File: src/rtl/ps2_pkg.sv
// Shared PS/2 device definitions: FSM states, reply bytes, frame length
// and the frame/parity helpers used by the device-side transceiver.
package ps2_pkg;

  typedef enum logic [2:0] {
    ST_IDLE,
    ST_HOLDOFF,
    ST_TX,
    ST_INHIBIT,
    ST_RX,
    ST_RX_ACK,
    ST_ACK_Q
  } ps2_state_e;

  localparam logic [7:0] PS2_ACK       = 8'hFA;
  localparam logic [7:0] PS2_RESEND    = 8'hFE;
  localparam int         PS2_FRAME_LEN = 11;

  // Bit that makes the 8 data bits plus parity contain an odd number of ones.
  function automatic logic odd_parity(input logic [7:0] d);
    return ~^d;
  endfunction

  // Bit 0 is the start bit, bit 10 the stop bit.
  function automatic logic [PS2_FRAME_LEN-1:0] ps2_frame(input logic [7:0] d);
    return {1'b1, odd_parity(d), d, 1'b0};
  endfunction

endpackage

File: src/rtl/ps2_sync.sv
// Two-flop synchronizer for one open-collector PS/2 line; resets to the
// released (high) level so the bus looks idle straight out of reset.
module ps2_sync (
  input  logic i_clk,
  input  logic i_rst,
  input  logic i_d,
  output logic o_q
);

  logic meta_q;
  logic sync_q;

  always_ff @(posedge i_clk) begin
    if (i_rst) begin
      meta_q <= 1'b1;
      sync_q <= 1'b1;
    end else begin
      meta_q <= i_d;
      sync_q <= meta_q;
    end
  end

  assign o_q = sync_q;

endmodule

File: src/rtl/ps2_device_tx.sv
// PS/2 device-side transceiver: sends scan-code bytes, receives host
// commands (with ack pulse) and optionally auto-replies 0xFA / 0xFE.
module ps2_device_tx
  import ps2_pkg::*;
#(
  parameter int HALF_PER = 4,
  parameter int IDLE_MIN = 8,
  parameter bit AUTO_ACK = 1'b1
) (
  input  logic       i_clk_100k,
  input  logic       i_rst,
  input  logic       i_ps2_clk,
  input  logic       i_ps2_dat,
  output logic       o_ps2_clk_oe,
  output logic       o_ps2_dat_oe,
  input  logic [7:0] i_tx_data,
  input  logic       i_tx_valid,
  output logic       o_tx_ready,
  output logic [7:0] o_rx_data,
  output logic       o_rx_valid,
  output logic       o_rx_err,
  output logic       o_busy
);

  localparam logic [15:0] HALF_LAST = 16'(HALF_PER - 1);
  localparam logic [15:0] IDLE_LAST = 16'(IDLE_MIN - 1);
  localparam logic [3:0]  STOP_IDX  = 4'(PS2_FRAME_LEN - 1);
  localparam logic [3:0]  RX_STOP   = 4'(PS2_FRAME_LEN - 2);

  logic sclk, sdat;

  ps2_sync u_sync_clk (.i_clk(i_clk_100k), .i_rst(i_rst), .i_d(i_ps2_clk), .o_q(sclk));
  ps2_sync u_sync_dat (.i_clk(i_clk_100k), .i_rst(i_rst), .i_d(i_ps2_dat), .o_q(sdat));

  ps2_state_e        state_q, state_d;
  logic [15:0]       cnt_q, cnt_d;
  logic [3:0]        bit_q, bit_d;
  logic              phase_q, phase_d;   // 0 = clock released, 1 = clock pulled low
  logic [10:0]       tx_frame_q, tx_frame_d;
  logic              tx_is_ack_q, tx_is_ack_d;
  logic [7:0]        user_byte_q, user_byte_d;
  logic              user_pend_q, user_pend_d;
  logic [7:0]        ack_byte_q, ack_byte_d;
  logic              ack_pend_q, ack_pend_d;
  logic [8:0]        rx_shift_q, rx_shift_d;
  logic [7:0]        rx_data_q, rx_data_d;
  logic              rx_valid_q, rx_valid_d;
  logic              rx_err_q, rx_err_d;
  logic              tx_ready_q, tx_ready_d;
  logic              busy_q, busy_d;
  logic              clk_oe_q, clk_oe_d;
  logic              dat_oe_q, dat_oe_d;

  logic host_rts, line_idle, half_done;

  assign host_rts  = sclk & ~sdat;
  assign line_idle = sclk & sdat;
  assign half_done = (cnt_q == HALF_LAST);

  always_comb begin
    state_d     = state_q;
    cnt_d       = cnt_q;
    bit_d       = bit_q;
    phase_d     = phase_q;
    tx_frame_d  = tx_frame_q;
    tx_is_ack_d = tx_is_ack_q;
    user_byte_d = user_byte_q;
    user_pend_d = user_pend_q;
    ack_byte_d  = ack_byte_q;
    ack_pend_d  = ack_pend_q;
    rx_shift_d  = rx_shift_q;
    rx_data_d   = rx_data_q;
    rx_valid_d  = 1'b0;
    rx_err_d    = 1'b0;

    case (state_q)
      ST_IDLE: begin
        cnt_d   = '0;
        bit_d   = '0;
        phase_d = 1'b0;
        if (tx_ready_q && i_tx_valid) begin
          user_byte_d = i_tx_data;
          user_pend_d = 1'b1;
        end
        if (host_rts) begin
          state_d = ST_RX;
          phase_d = 1'b1;
        end else if (user_pend_q || ack_pend_q) begin
          state_d = ST_HOLDOFF;
        end
      end

      ST_HOLDOFF: begin
        if (host_rts) begin
          state_d = ST_RX;
          cnt_d   = '0;
          bit_d   = '0;
          phase_d = 1'b1;
        end else if (!line_idle) begin
          cnt_d = '0;
        end else if (cnt_q == IDLE_LAST) begin
          // A queued ack reply always goes ahead of the user byte.
          state_d     = ST_TX;
          cnt_d       = '0;
          bit_d       = '0;
          phase_d     = 1'b0;
          tx_is_ack_d = ack_pend_q;
          tx_frame_d  = ps2_frame(ack_pend_q ? ack_byte_q : user_byte_q);
        end else begin
          cnt_d = cnt_q + 16'd1;
        end
      end

      ST_TX: begin
        if (!half_done) begin
          cnt_d = cnt_q + 16'd1;
        end else begin
          cnt_d = '0;
          if (!phase_q) begin
            // Host holding the clock low while we release it; ignored on the stop pulse.
            if (!sclk && bit_q != STOP_IDX) begin
              state_d = ST_INHIBIT;
            end else begin
              phase_d = 1'b1;
            end
          end else if (bit_q == STOP_IDX) begin
            state_d = ST_IDLE;
            if (tx_is_ack_q) ack_pend_d = 1'b0;
            else             user_pend_d = 1'b0;
          end else begin
            bit_d   = bit_q + 4'd1;
            phase_d = 1'b0;
          end
        end
      end

      ST_INHIBIT: begin
        // Short guard lets the synchronizers settle after both lines are released.
        if (cnt_q < 16'd2) begin
          cnt_d = cnt_q + 16'd1;
        end else if (sclk) begin
          state_d = ST_IDLE;
        end
      end

      ST_RX: begin
        if (!half_done) begin
          cnt_d = cnt_q + 16'd1;
        end else begin
          cnt_d = '0;
          if (phase_q) begin
            phase_d = 1'b0;
          end else if (bit_q == RX_STOP) begin
            if (sdat) begin
              state_d = ST_RX_ACK;
            end else begin
              state_d  = ST_IDLE;
              rx_err_d = 1'b1;
            end
          end else begin
            rx_shift_d = {sdat, rx_shift_q[8:1]};
            bit_d      = bit_q + 4'd1;
            phase_d    = 1'b1;
          end
        end
      end

      ST_RX_ACK: begin
        if (!half_done) begin
          cnt_d = cnt_q + 16'd1;
        end else begin
          cnt_d = '0;
          if (!phase_q) phase_d = 1'b1;
          else          state_d = ST_ACK_Q;
        end
      end

      ST_ACK_Q: begin
        state_d = ST_IDLE;
        if (odd_parity(rx_shift_q[7:0]) == rx_shift_q[8]) begin
          rx_data_d  = rx_shift_q[7:0];
          rx_valid_d = 1'b1;
          ack_byte_d = PS2_ACK;
        end else begin
          rx_err_d   = 1'b1;
          ack_byte_d = PS2_RESEND;
        end
        ack_pend_d = AUTO_ACK ? 1'b1 : ack_pend_q;
      end

      default: state_d = ST_IDLE;
    endcase

    tx_ready_d = (state_d == ST_IDLE) && !user_pend_d;
    busy_d     = (state_d != ST_IDLE);
    clk_oe_d   = phase_d && (state_d == ST_TX || state_d == ST_RX || state_d == ST_RX_ACK);
    dat_oe_d   = (state_d == ST_TX) ? ~tx_frame_d[bit_d] : (state_d == ST_RX_ACK);
  end

  always_ff @(posedge i_clk_100k) begin
    if (i_rst) begin
      state_q     <= ST_IDLE;
      cnt_q       <= '0;
      bit_q       <= '0;
      phase_q     <= 1'b0;
      tx_frame_q  <= '0;
      tx_is_ack_q <= 1'b0;
      user_byte_q <= '0;
      user_pend_q <= 1'b0;
      ack_byte_q  <= '0;
      ack_pend_q  <= 1'b0;
      rx_shift_q  <= '0;
      rx_data_q   <= '0;
      rx_valid_q  <= 1'b0;
      rx_err_q    <= 1'b0;
      tx_ready_q  <= 1'b1;
      busy_q      <= 1'b0;
      clk_oe_q    <= 1'b0;
      dat_oe_q    <= 1'b0;
    end else begin
      state_q     <= state_d;
      cnt_q       <= cnt_d;
      bit_q       <= bit_d;
      phase_q     <= phase_d;
      tx_frame_q  <= tx_frame_d;
      tx_is_ack_q <= tx_is_ack_d;
      user_byte_q <= user_byte_d;
      user_pend_q <= user_pend_d;
      ack_byte_q  <= ack_byte_d;
      ack_pend_q  <= ack_pend_d;
      rx_shift_q  <= rx_shift_d;
      rx_data_q   <= rx_data_d;
      rx_valid_q  <= rx_valid_d;
      rx_err_q    <= rx_err_d;
      tx_ready_q  <= tx_ready_d;
      busy_q      <= busy_d;
      clk_oe_q    <= clk_oe_d;
      dat_oe_q    <= dat_oe_d;
    end
  end

  assign o_ps2_clk_oe = clk_oe_q;
  assign o_ps2_dat_oe = dat_oe_q;
  assign o_tx_ready   = tx_ready_q;
  assign o_rx_data    = rx_data_q;
  assign o_rx_valid   = rx_valid_q;
  assign o_rx_err     = rx_err_q;
  assign o_busy       = busy_q;

endmodule
File: config.mk
export PLATFORM = ihp-sg13g2
export DESIGN_NAME = ps2_device_tx
export DESIGN_NICKNAME = d
export VERILOG_FILES = /design/src/rtl/ps2_pkg.sv /design/src/rtl/ps2_sync.sv /design/src/rtl/ps2_device_tx.sv
export SDC_FILE = /design/constraint.sdc
export NUM_CORES = 1
export LEC_CHECK = 0
export BUFFER_PORTS_ARGS = -buffer_cell sg13g2_buf_1
export CORE_AREA = 20 20 104 169
export DETAILED_ROUTE_END_ITERATION = 10
export DIE_AREA = 0 0 124 189
export HOLD_SLACK_MARGIN = 0.03
export PLACE_DENSITY = 0.86
export SETUP_SLACK_MARGIN = 0.5
export SYNTH_ARGS = -nofsm -noshare
export SYNTH_HDL_FRONTEND = slang
export SYNTH_HIERARCHICAL = 1
export SYNTH_SLANG_ARGS = --single-unit
File: constraint.sdc
create_clock -name i_clk_100k -period 3.2 [get_ports i_clk_100k]
set_input_delay 0.32 -clock i_clk_100k [delete_from_list [all_inputs] [get_ports i_clk_100k]]
set_output_delay 0.32 -clock i_clk_100k [all_outputs]
set_load 0.1 [all_outputs]
Word level (Yosys, flattened, before mapping):

Cells that the tools add are included.
Widths: inputs -> output; s select.

* input bits: 13
* bits in writable memories: 0
* ROM bits: 0
* latch bits: 0
* word-level logic and storage cells: 152
* flip-flop bits (word level): 81
* memories kept: 0

* bitwise gates (word level): 8
* reductions and logical operators: 24
* multipliers: 0
* muxes and demuxes: 74
* shift-type cells: 0
* magnitude comparators: 2
* eq/ne operators: 20
* $add $sub $neg: 2
* divide/modulo/power cells: 0

Operators by type and width (count)
* $mux 16: 5
* $pmux 16 s4: 1
* $mux 3: 18
* $mux 11: 4
* $mux 4: 9
* $mux 1: 29
* $pmux 3 s6: 1
* $add 16x1->16 const B: 1
* $eq 16x2->1 const B: 1
* $eq 16x3->1 const B: 1
* $lt 16x2->1 const B: 1
* $pmux 4 s4: 1
* $reduce_xnor 8->1: 2
* $eq 3x3->1 const B: 5
* $ne 2x2->1 const B: 5
* $eq 3x2->1 const B: 3
* $eq 4x4->1 const B: 2
* $mux 8: 1
* $reduce_and 4->1: 2
* $logic_not 3->1: 2
* $not 1->1: 6
* $pmux 1 s2: 3
* $reduce_and 2->1: 3
* $lt 4x5->1 const B: 1
* other kinds (16): 23

Depth between registers and ports, before layout:

Gate-level depths: netlist of the first run.

* depth after elaboration: 10
* depth in mapped cells: 12

Modules after synthesis:

The synthesis of the first run kept the hierarchy.

By module, submodules not included
* ps2_device_tx: area each 7533.2 um^2, seq. area each 3478.2 um^2, cells an instance 497, times used 1
* ps2_sync: area each 123.4 um^2, seq. area each 98.0 um^2, cells an instance 5, times used 2

Least setup slack after synthesis of the first run:

Ideal clock, no wire load.

* path kind: register to register
* start: register cnt_q[5]
* end: register dat_oe_q (netlist: o_ps2_dat_oe)
* slack: 1.528 ns
* stages on the path, launching flop included: 12
* period minus slack after synthesis: 1.672 ns
* path buffers: 2
* required time: 3.062 ns
* data arrival time: 1.533 ns
* cells stage by stage: dfrbpq_1 -> nor4_2 -> and3_1 -> buf_8 -> a221oi_1 -> a221oi_1 -> and2_1 -> buf_2 -> mux2_1 -> nand3b_1 -> nand3_1 -> a221oi_1

* word-level cells in the longest chain between the ends: 9

Ends and longest elaborated chain
* from (decl): RTL line ps2_device_tx.sv:36 `logic [15:0] cnt_q, cnt_d;`
* from (signal assigned): RTL line ps2_device_tx.sv:222 `cnt_q <= cnt_d;`
* $eq 16x3->1: RTL line ps2_device_tx.sv:101 `end else if (cnt_q == IDLE_LAST) begin`
* $mux 4 or $mux 11 (tied branches): RTL line ps2_device_tx.sv:101
* $mux 4 or $mux 11 (tied branches): RTL line ps2_device_tx.sv:99 `end else if (!line_idle) begin`
* $mux 4 or $mux 11 (tied branches): RTL line ps2_device_tx.sv:94 `if (host_rts) begin`
* $pmux 4 s4 or $mux 11 (tied branches): RTL line ps2_device_tx.sv:76 `case (state_q)`
* $bmux 1 s4: RTL line ps2_device_tx.sv:197 `dat_oe_d = (state_d == ST_TX) ? ~tx_frame_d[bit_d] : (state_d == ST_RX_ACK);`
* $mux 1 (implied by the code): RTL line ps2_device_tx.sv:197
* $not 1->1: RTL line ps2_device_tx.sv:197
* $mux 1 (*): RTL line ps2_device_tx.sv:197
* to (signal assigned): RTL line ps2_device_tx.sv:238 `dat_oe_q <= dat_oe_d;`
* to (decl): RTL line ps2_device_tx.sv:52 `logic dat_oe_q, dat_oe_d;`

Every way passes the cells marked *; elsewhere a longest branch is shown, timed or not. The select of a mux whose other input is x is not followed.
A chain may end at the register's enable or synchronous reset.

Worst setup path after layout of the first run:

Ends and elaborated chain as after synthesis.

==> results of run 1 <==
-- critical path, cell delays in order, from the launching register on --
cell and delay [ns]:
dfrbpq_1 0.21, nor4_2 0.22, and3_1 0.22, buf_1 0.18, nand2_1 0.10, a221oi_1 0.32
a22oi_1 0.29, inv_1 0.10, and3_1 0.15, a21o_1 0.11, a221oi_1 0.07
-- metrics by stage --
stage | util, % | instances | area, um^2 | hold WS (ns) | worst slack [ns]
floorplan | - | 579 | 8303 | 0.2534 | 1.528
global placement | 69.83 | 595 | 8377 | 0.2681 | 1.292
detailed placement | 69.83 | 595 | 8377 | 0.2718 | 1.147
CTS | 76.30 | 617 | 9154 | 0.1632 | 1.140
global route | 76.30 | 617 | 9154 | 0.1680 | 1.016
finish | 76.30 | 617 | 9154 | 0.1891 | 1.109
-- kinds of logic (layout without fill, tap and decap cells) --
family                    Yosys count  count (layout)  share of synthesized area, %
AOI/OAI and AO/OA                  99              99                         12.64
xor gates and xnor gates           30              30                         5.597
buffers and inverters              62             100                         5.830
DFF                                75              75                         47.23
muxes                               7               7                         1.633
other                               3              75                        0.2799
and+or+nand+nor                   231             231                         26.80
-- layer usage --
metal	global-route usage (%)	vias to the layer above	share of wire, %
Metal1	-	1911	-
Metal2	26.32	1658	59
Metal3	9.683	203	31
Metal4	1.149	2	9.7
Metal5	0	-	0.097
-- sequential cells by signal (all words and copies together) (netlist names), 2 cells and up --
signal,cells
rx_shift_q,9
ack_byte_q,2
bit_q,4
user_byte_q,8
cnt_q,16
tx_frame_q,11
state_q,3
o_rx_data,8
-- cells in the final DEF, fill, tap and decap left out, types with 6 or more instances in the layout --
cell type   n
nor4_1      7
mux2_1      7
or2_1       7
and2_1     10
buf_16     16
a221oi_1    7
o21ai_1    27
nand2b_1   16
a22oi_1     6
nor2_1     39
buf_1      57
nor2b_1    17
nand3_1    16
dfrbpq_1   75
tiehi      75
a21oi_1    50
inv_1      26
xor2_1      7
nand2_1    70
a21o_1      7
nor3_1     14
xnor2_1    23
nand4_1    10
-- final timing paths --
| path | slack [ns] | cells past startpoint | end | from |
|---|---|---|---|---|
| min | 0.19 | 3 | user_byte_q[3]$_SDFFE_PP0P_ | i_tx_data[3] |
| min reg2reg | 0.28 | 1 | u_sync_dat/o_q$_SDFF_PP1_ | u_sync_dat/meta_q$_SDFF_PP1_ |
| max | 1.11 | 10 | o_ps2_dat_oe$_SDFF_PP0_ | cnt_q[5]$_SDFFE_PP0P_ |
| max reg2reg | 1.11 | 10 | o_ps2_dat_oe$_SDFF_PP0_ | cnt_q[5]$_SDFFE_PP0P_ |
-- report_power, final --
| group | internal, uW | switching, uW |
|---|---|---|
| sequential | 1290 | 12.6 |
| clock | 752 | 309 |
| combinational | 38.0 | 87.0 |
| total | 2080 | 409 |
-- cell type report --
class | count | area, um^2
tie cells | 75 | 544.3
fillers | 524 | 2843
repair buffers | 57 | 413.7
inverters | 21 | 114.3
clock buffers | 17 | 749.3
clock inverters | 5 | 27.22
flip-flops and latches | 75 | 3674
multi-input cells | 367 | 3631
==> impl_metrics.py, run 1 <==
metrics = {
    "status": {
        "outcome": "complete, but fails checks",
        "violations": "max-fanout violations",
    },
    "timing": {
        "drv_fanout": 1,
        "finClkSkew_ns": 0.009750,
        "tightest_slew_ns": 0.4335,
        "slew_violations": 0,
        "fmax_mhz": 478.2,
        "hold_violations": 0,
        "setup_violations": 0,
        "rsz0062_at_grt": "false",
        "fin_crit_sh_pct": 65.35,
        "min_period_ns": 2.091,
        "slew-limit-headroom_pct": 82.71,
        "setup-tns-final_ns": 0,
    },
    "yosys": {
        "post-synth-top-area-fraction_pct": 47.23,
        "syn_area_mm2": 0.007780,
        "synthFlopType": "dfrbpq_1",
        "syn_area_per_cell_um2": 15.35,
        "syn_inst": 507,
        "ys_types": 34,
        "yosys-top-cells-area": "dfrbpq_1 (47%), nand2_1 (6.5%), a21oi_1 (5.8%)",
        "synth-seq-cells": 75,
        "yosys-top-cells-count": "dfrbpq_1 (75), nand2_1 (70), a21oi_1 (50), nor2_1 (39), buf_1 (29)",
        "yosysWarnings": 5,
        "yosysMostFrequentCell": "dfrbpq_1",
        "ys_seq_area_share_pct": 47.23,
        "synth_top_area_cell": "dfrbpq_1",
    },
    "layout": {
        "num_antenna_cells": 0,
        "layout-drive-gt1-share_pct": 4.862,
        "nets": 627,
        "syn_to_final_growth_pct": 17.65,
    },
    "clocking": {
        "cts.sinks": 75,
        "cts.reportedPaths.clkPinSlew_ns": 0.03,
        "cts_root_buffer": "buf_8",
        "postCtsHoldBufs": 0,
        "cts_tree": "done",
        "htreeDepth": 4,
        "cts_inserted_buffers": 17,
        "clk_latency_ns": 0.30,
        "cts_resized": 0,
        "cts.path.max_buffers": 2,
        "cts_setup_buffers": 0,
    },
    "critical_path": {
        "worst-path-max-fanout": 8,
        "critPathLaunchType": "flip-flop",
        "worstPathRequired_ns": 3.36,
        "endpoint_kind": "flip-flop",
        "cp.arrival_ns": 2.26,
        "criticalPathCategory": "reg -> reg",
    },
    "floorplan": {
        "initial_utilization_pct": 64.85,
        "core_mm2": 0.01200,
        "die-area_mm2": 0.02344,
        "dieWidth_um": 124,
        "rows": 38,
        "die_height_um": 189,
        "io_pins": 27,
        "nWellTaps": 0,
    },
    "power": {
        "p_per_area_mw_per_mm2": 271.9,
        "leakage_uw": 0.2301,
        "vdd_drop_max_v": 0.004833,
        "fin_total_pwr_uw": 2489,
    },
    "grt": {
        "grt_max_degree": 17,
        "grt_pass1_vias": 3558,
        "grt_pass1_wl_mm": 22.94,
        "antenna_found_initial": 0,
        "overflow": 0,
        "grt_usage_pct": 8.715,
    },
    "detailed_routing": {
        "wirelength_mm": 14.39,
        "drtAntennaViolNets": 0,
        "drc_errors": 0,
        "wl_per_cell_um": 23.31,
        "routed-via-count": 3774,
        "metal3_wirelength_mm": 4.495,
        "wl_metal2_mm": 8.475,
        "wl_metal4_mm": 1.399,
        "viasPerCell": 6.117,
        "drt_first_iter_violations": 364,
        "dr.pass1.iters": 4,
    },
    "placed_design": {
        "gp_congestion": 0.4935,
        "port_buffers": 26,
        "dp_hpwl_mm": 10.94,
    },
    "run": {
        "max_cap_viol_count": 0,
    },
    "min_path": {
        "hp-class": "in -> reg",
    },
}
Note: power is estimated with default switching activity, not from simulation.
==> inputs of run 2 (changes only) <==
- CORE_AREA: 20 20 104 169 -> 20 20 111 182
- DIE_AREA: 0 0 124 189 -> 0 0 131 202
- PLACE_DENSITY: 0.86 -> 0.77
- clock period: 3.2 -> 1.9 ns (I/O delays scaled with it)
==> run 2 against run 1 <==
Net effect: the flow still finishes with violations (max-fanout violations); wire length increased by 15%; worst hold slack worse by 0.13 ns; worst setup slack got worse by 1.1 ns; final cell count up 15%; global-route usage shrank 0.27 points; first-iteration DRC count decreased by 20%; combinational power increased by 100%; clock power rose by 76%; die area increased by 13%; sequential share of layout area down 4.4 points; count of clock-buffer cells in the layout up 9; highest routed layer unchanged.
==> impl_metrics.py, run 2 (synthesized netlist as in run 1, its figures left out) <==
metrics = {
    "detailed_routing": {
        "drc_errors": 0,
        "wl_per_cell_um": 23.42,
        "wirelength_mm": 16.60,
        "drtAntennaViolNets": 0,
        "routed-via-count": 4303,
        "wl_metal2_mm": 8.951,
        "wl_metal4_mm": 2.410,
        "drt_first_iter_violations": 293,
        "viasPerCell": 6.069,
        "metal3_wirelength_mm": 5.228,
        "dr.pass1.iters": 5,
    },
    "critical_path": {
        "worstPathRequired_ns": 2.05,
        "cp.arrival_ns": 2.00,
        "criticalPathCategory": "reg -> reg",
        "critPathLaunchType": "flip-flop",
        "endpoint_kind": "flip-flop",
        "worst-path-max-fanout": 7,
    },
    "placed_design": {
        "gp_congestion": 0.5092,
        "port_buffers": 26,
        "dp_hpwl_mm": 11.50,
    },
    "clocking": {
        "clk_latency_ns": 0.30,
        "cts.sinks": 75,
        "cts_inserted_buffers": 17,
        "cts.path.max_buffers": 2,
        "cts_root_buffer": "buf_8",
        "cts_tree": "done",
        "cts.reportedPaths.clkPinSlew_ns": 0.03,
        "htreeDepth": 4,
    },
    "floorplan": {
        "dieWidth_um": 131,
        "die-area_mm2": 0.02646,
        "nWellTaps": 0,
        "io_pins": 27,
        "initial_utilization_pct": 54.02,
        "die_height_um": 202,
        "core_mm2": 0.01440,
        "rows": 42,
    },
    "grt": {
        "antenna_found_initial": 0,
        "overflow": 0,
        "grt_max_degree": 17,
        "grt_pass1_wl_mm": 25.00,
        "grt_usage_pct": 8.444,
        "grt_pass1_vias": 3985,
    },
    "layout": {
        "layout-drive-gt1-share_pct": 18.05,
        "reg.largest.list": "cnt_q (16), tx_frame_q (11), rx_shift_q (9)",
        "final_common_cell": "buf_1",
        "nets": 710,
        "largest_reg_flops": 16,
        "syn_to_final_growth_pct": 32.74,
        "largest-register": "cnt_q",
        "most-common-layout-cells": "buf_1 (111), tiehi (75), dfrbpq_1 (65)",
        "num_antenna_cells": 0,
        "fillCellCount": 639,
    },
    "timing": {
        "min_period_ns": 1.851,
        "tightest_slew_ns": 0.4332,
        "fin_crit_sh_pct": 97.40,
        "setup_violations": 0,
        "slew_violations": 0,
        "rsz0062_at_grt": "true",
        "drv_fanout": 1,
        "whs_ns": 0.06045,
        "finClkSkew_ns": 0.005370,
        "fmax_mhz": 540.4,
        "hold_violations": 0,
        "slew-limit-headroom_pct": 82.72,
    },
    "run": {
        "max_cap_viol_count": 0,
    },
    "power": {
        "vdd_drop_max_v": 0.004346,
        "p_per_area_mw_per_mm2": 417.6,
        "fin_total_pwr_uw": 4313,
        "leakage_uw": 0.3258,
    },
    "status": {
        "violations": "max-fanout violations",
        "outcome": "complete, but fails checks",
    },
    "min_path": {
        "hp-class": "in -> reg",
    },
}
[run 2: changes by cell type in the layout (fill, tap and decap cells not counted), sizes merged]
| cell | before | now |
|---|---|---|
| buf | 74 | 166 |
[run 2: path summary, 6_finish.rpt]
path,start,to,slack [ns],cells after the start
worst max register to register,cnt_q[14]$_SDFFE_PP0P_,o_ps2_dat_oe$_SDFF_PP0_,0.05,11
worst min register to register,tx_frame_q[0]$_SDFF_PP0_,tx_frame_q[0]$_SDFF_PP0_,0.28,2
worst max-delay path,cnt_q[14]$_SDFFE_PP0P_,o_ps2_dat_oe$_SDFF_PP0_,0.05,11
worst min-delay path,i_tx_data[7],user_byte_q[7]$_SDFFE_PP0P_,0.06,3
[run 2: through the flow]
step	cells	utilization (%)	setup TNS, ns	setup slack, ns	cell area, um^2
5_1_grt	709	71.71	-0.003834	-0.003834	10330
6_report	709	71.71	0	0.04946	10330
3_3_place_gp	612	59.27	0	0.1018	8537
4_1_cts	695	69.17	0	0.1909	9963
3_5_place_dp	612	59.27	-0.01648	-0.01648	8537
2_1_floorplan	579	-	0	0.3078	8352
[run 2: repair_timing]
action | CTS | global route
pin swaps | 35 | 37
setup endpoints to repair | 45 | 64
hold buffers | 0 | 0
resized for setup | 47 | 47
setup buffers | 52 | 14
[run 2: where the power goes]
group | switching (uW) | total [uW] | internal, uW
registers | 19.0 | 2190 | 2170
logic | 166 | 253 | 86.9
clock network | 547 | 1870 | 1320
[run 2: area by class of cell]
class                   instances  area, um^2  area share (%)
tie cells                      75       544.3           5.271
clock inverters                 5       27.22          0.2635
repair buffers                140        1263           12.23
multi-input cells             367        3872           37.49
inverters                      21       114.3           1.107
clock buffers                  26       814.7           7.888
flip-flops and latches         75        3692           35.75
[run 2: routing by layer]
layer | global-route usage [%] | up-vias | share of wire (%)
Metal4 | 1.756 | 12 | 15
Metal5 | 0 | - | 0.078
Metal2 | 24.76 | 1863 | 54
Metal1 | - | 2094 | -
Metal3 | 9.483 | 334 | 31
[run 2: critical path, cell delays in order (launching register included)]
cell and delay, ns:
dfrbpq_2 0.19, nor4_2 0.21, and3_2 0.24, buf_2 0.11
nand4_1 0.21, buf_4 0.17, buf_1 0.08, a21o_1 0.12
mux2_1 0.12, nand3b_1 0.05, nand3_1 0.07, a221oi_1 0.13
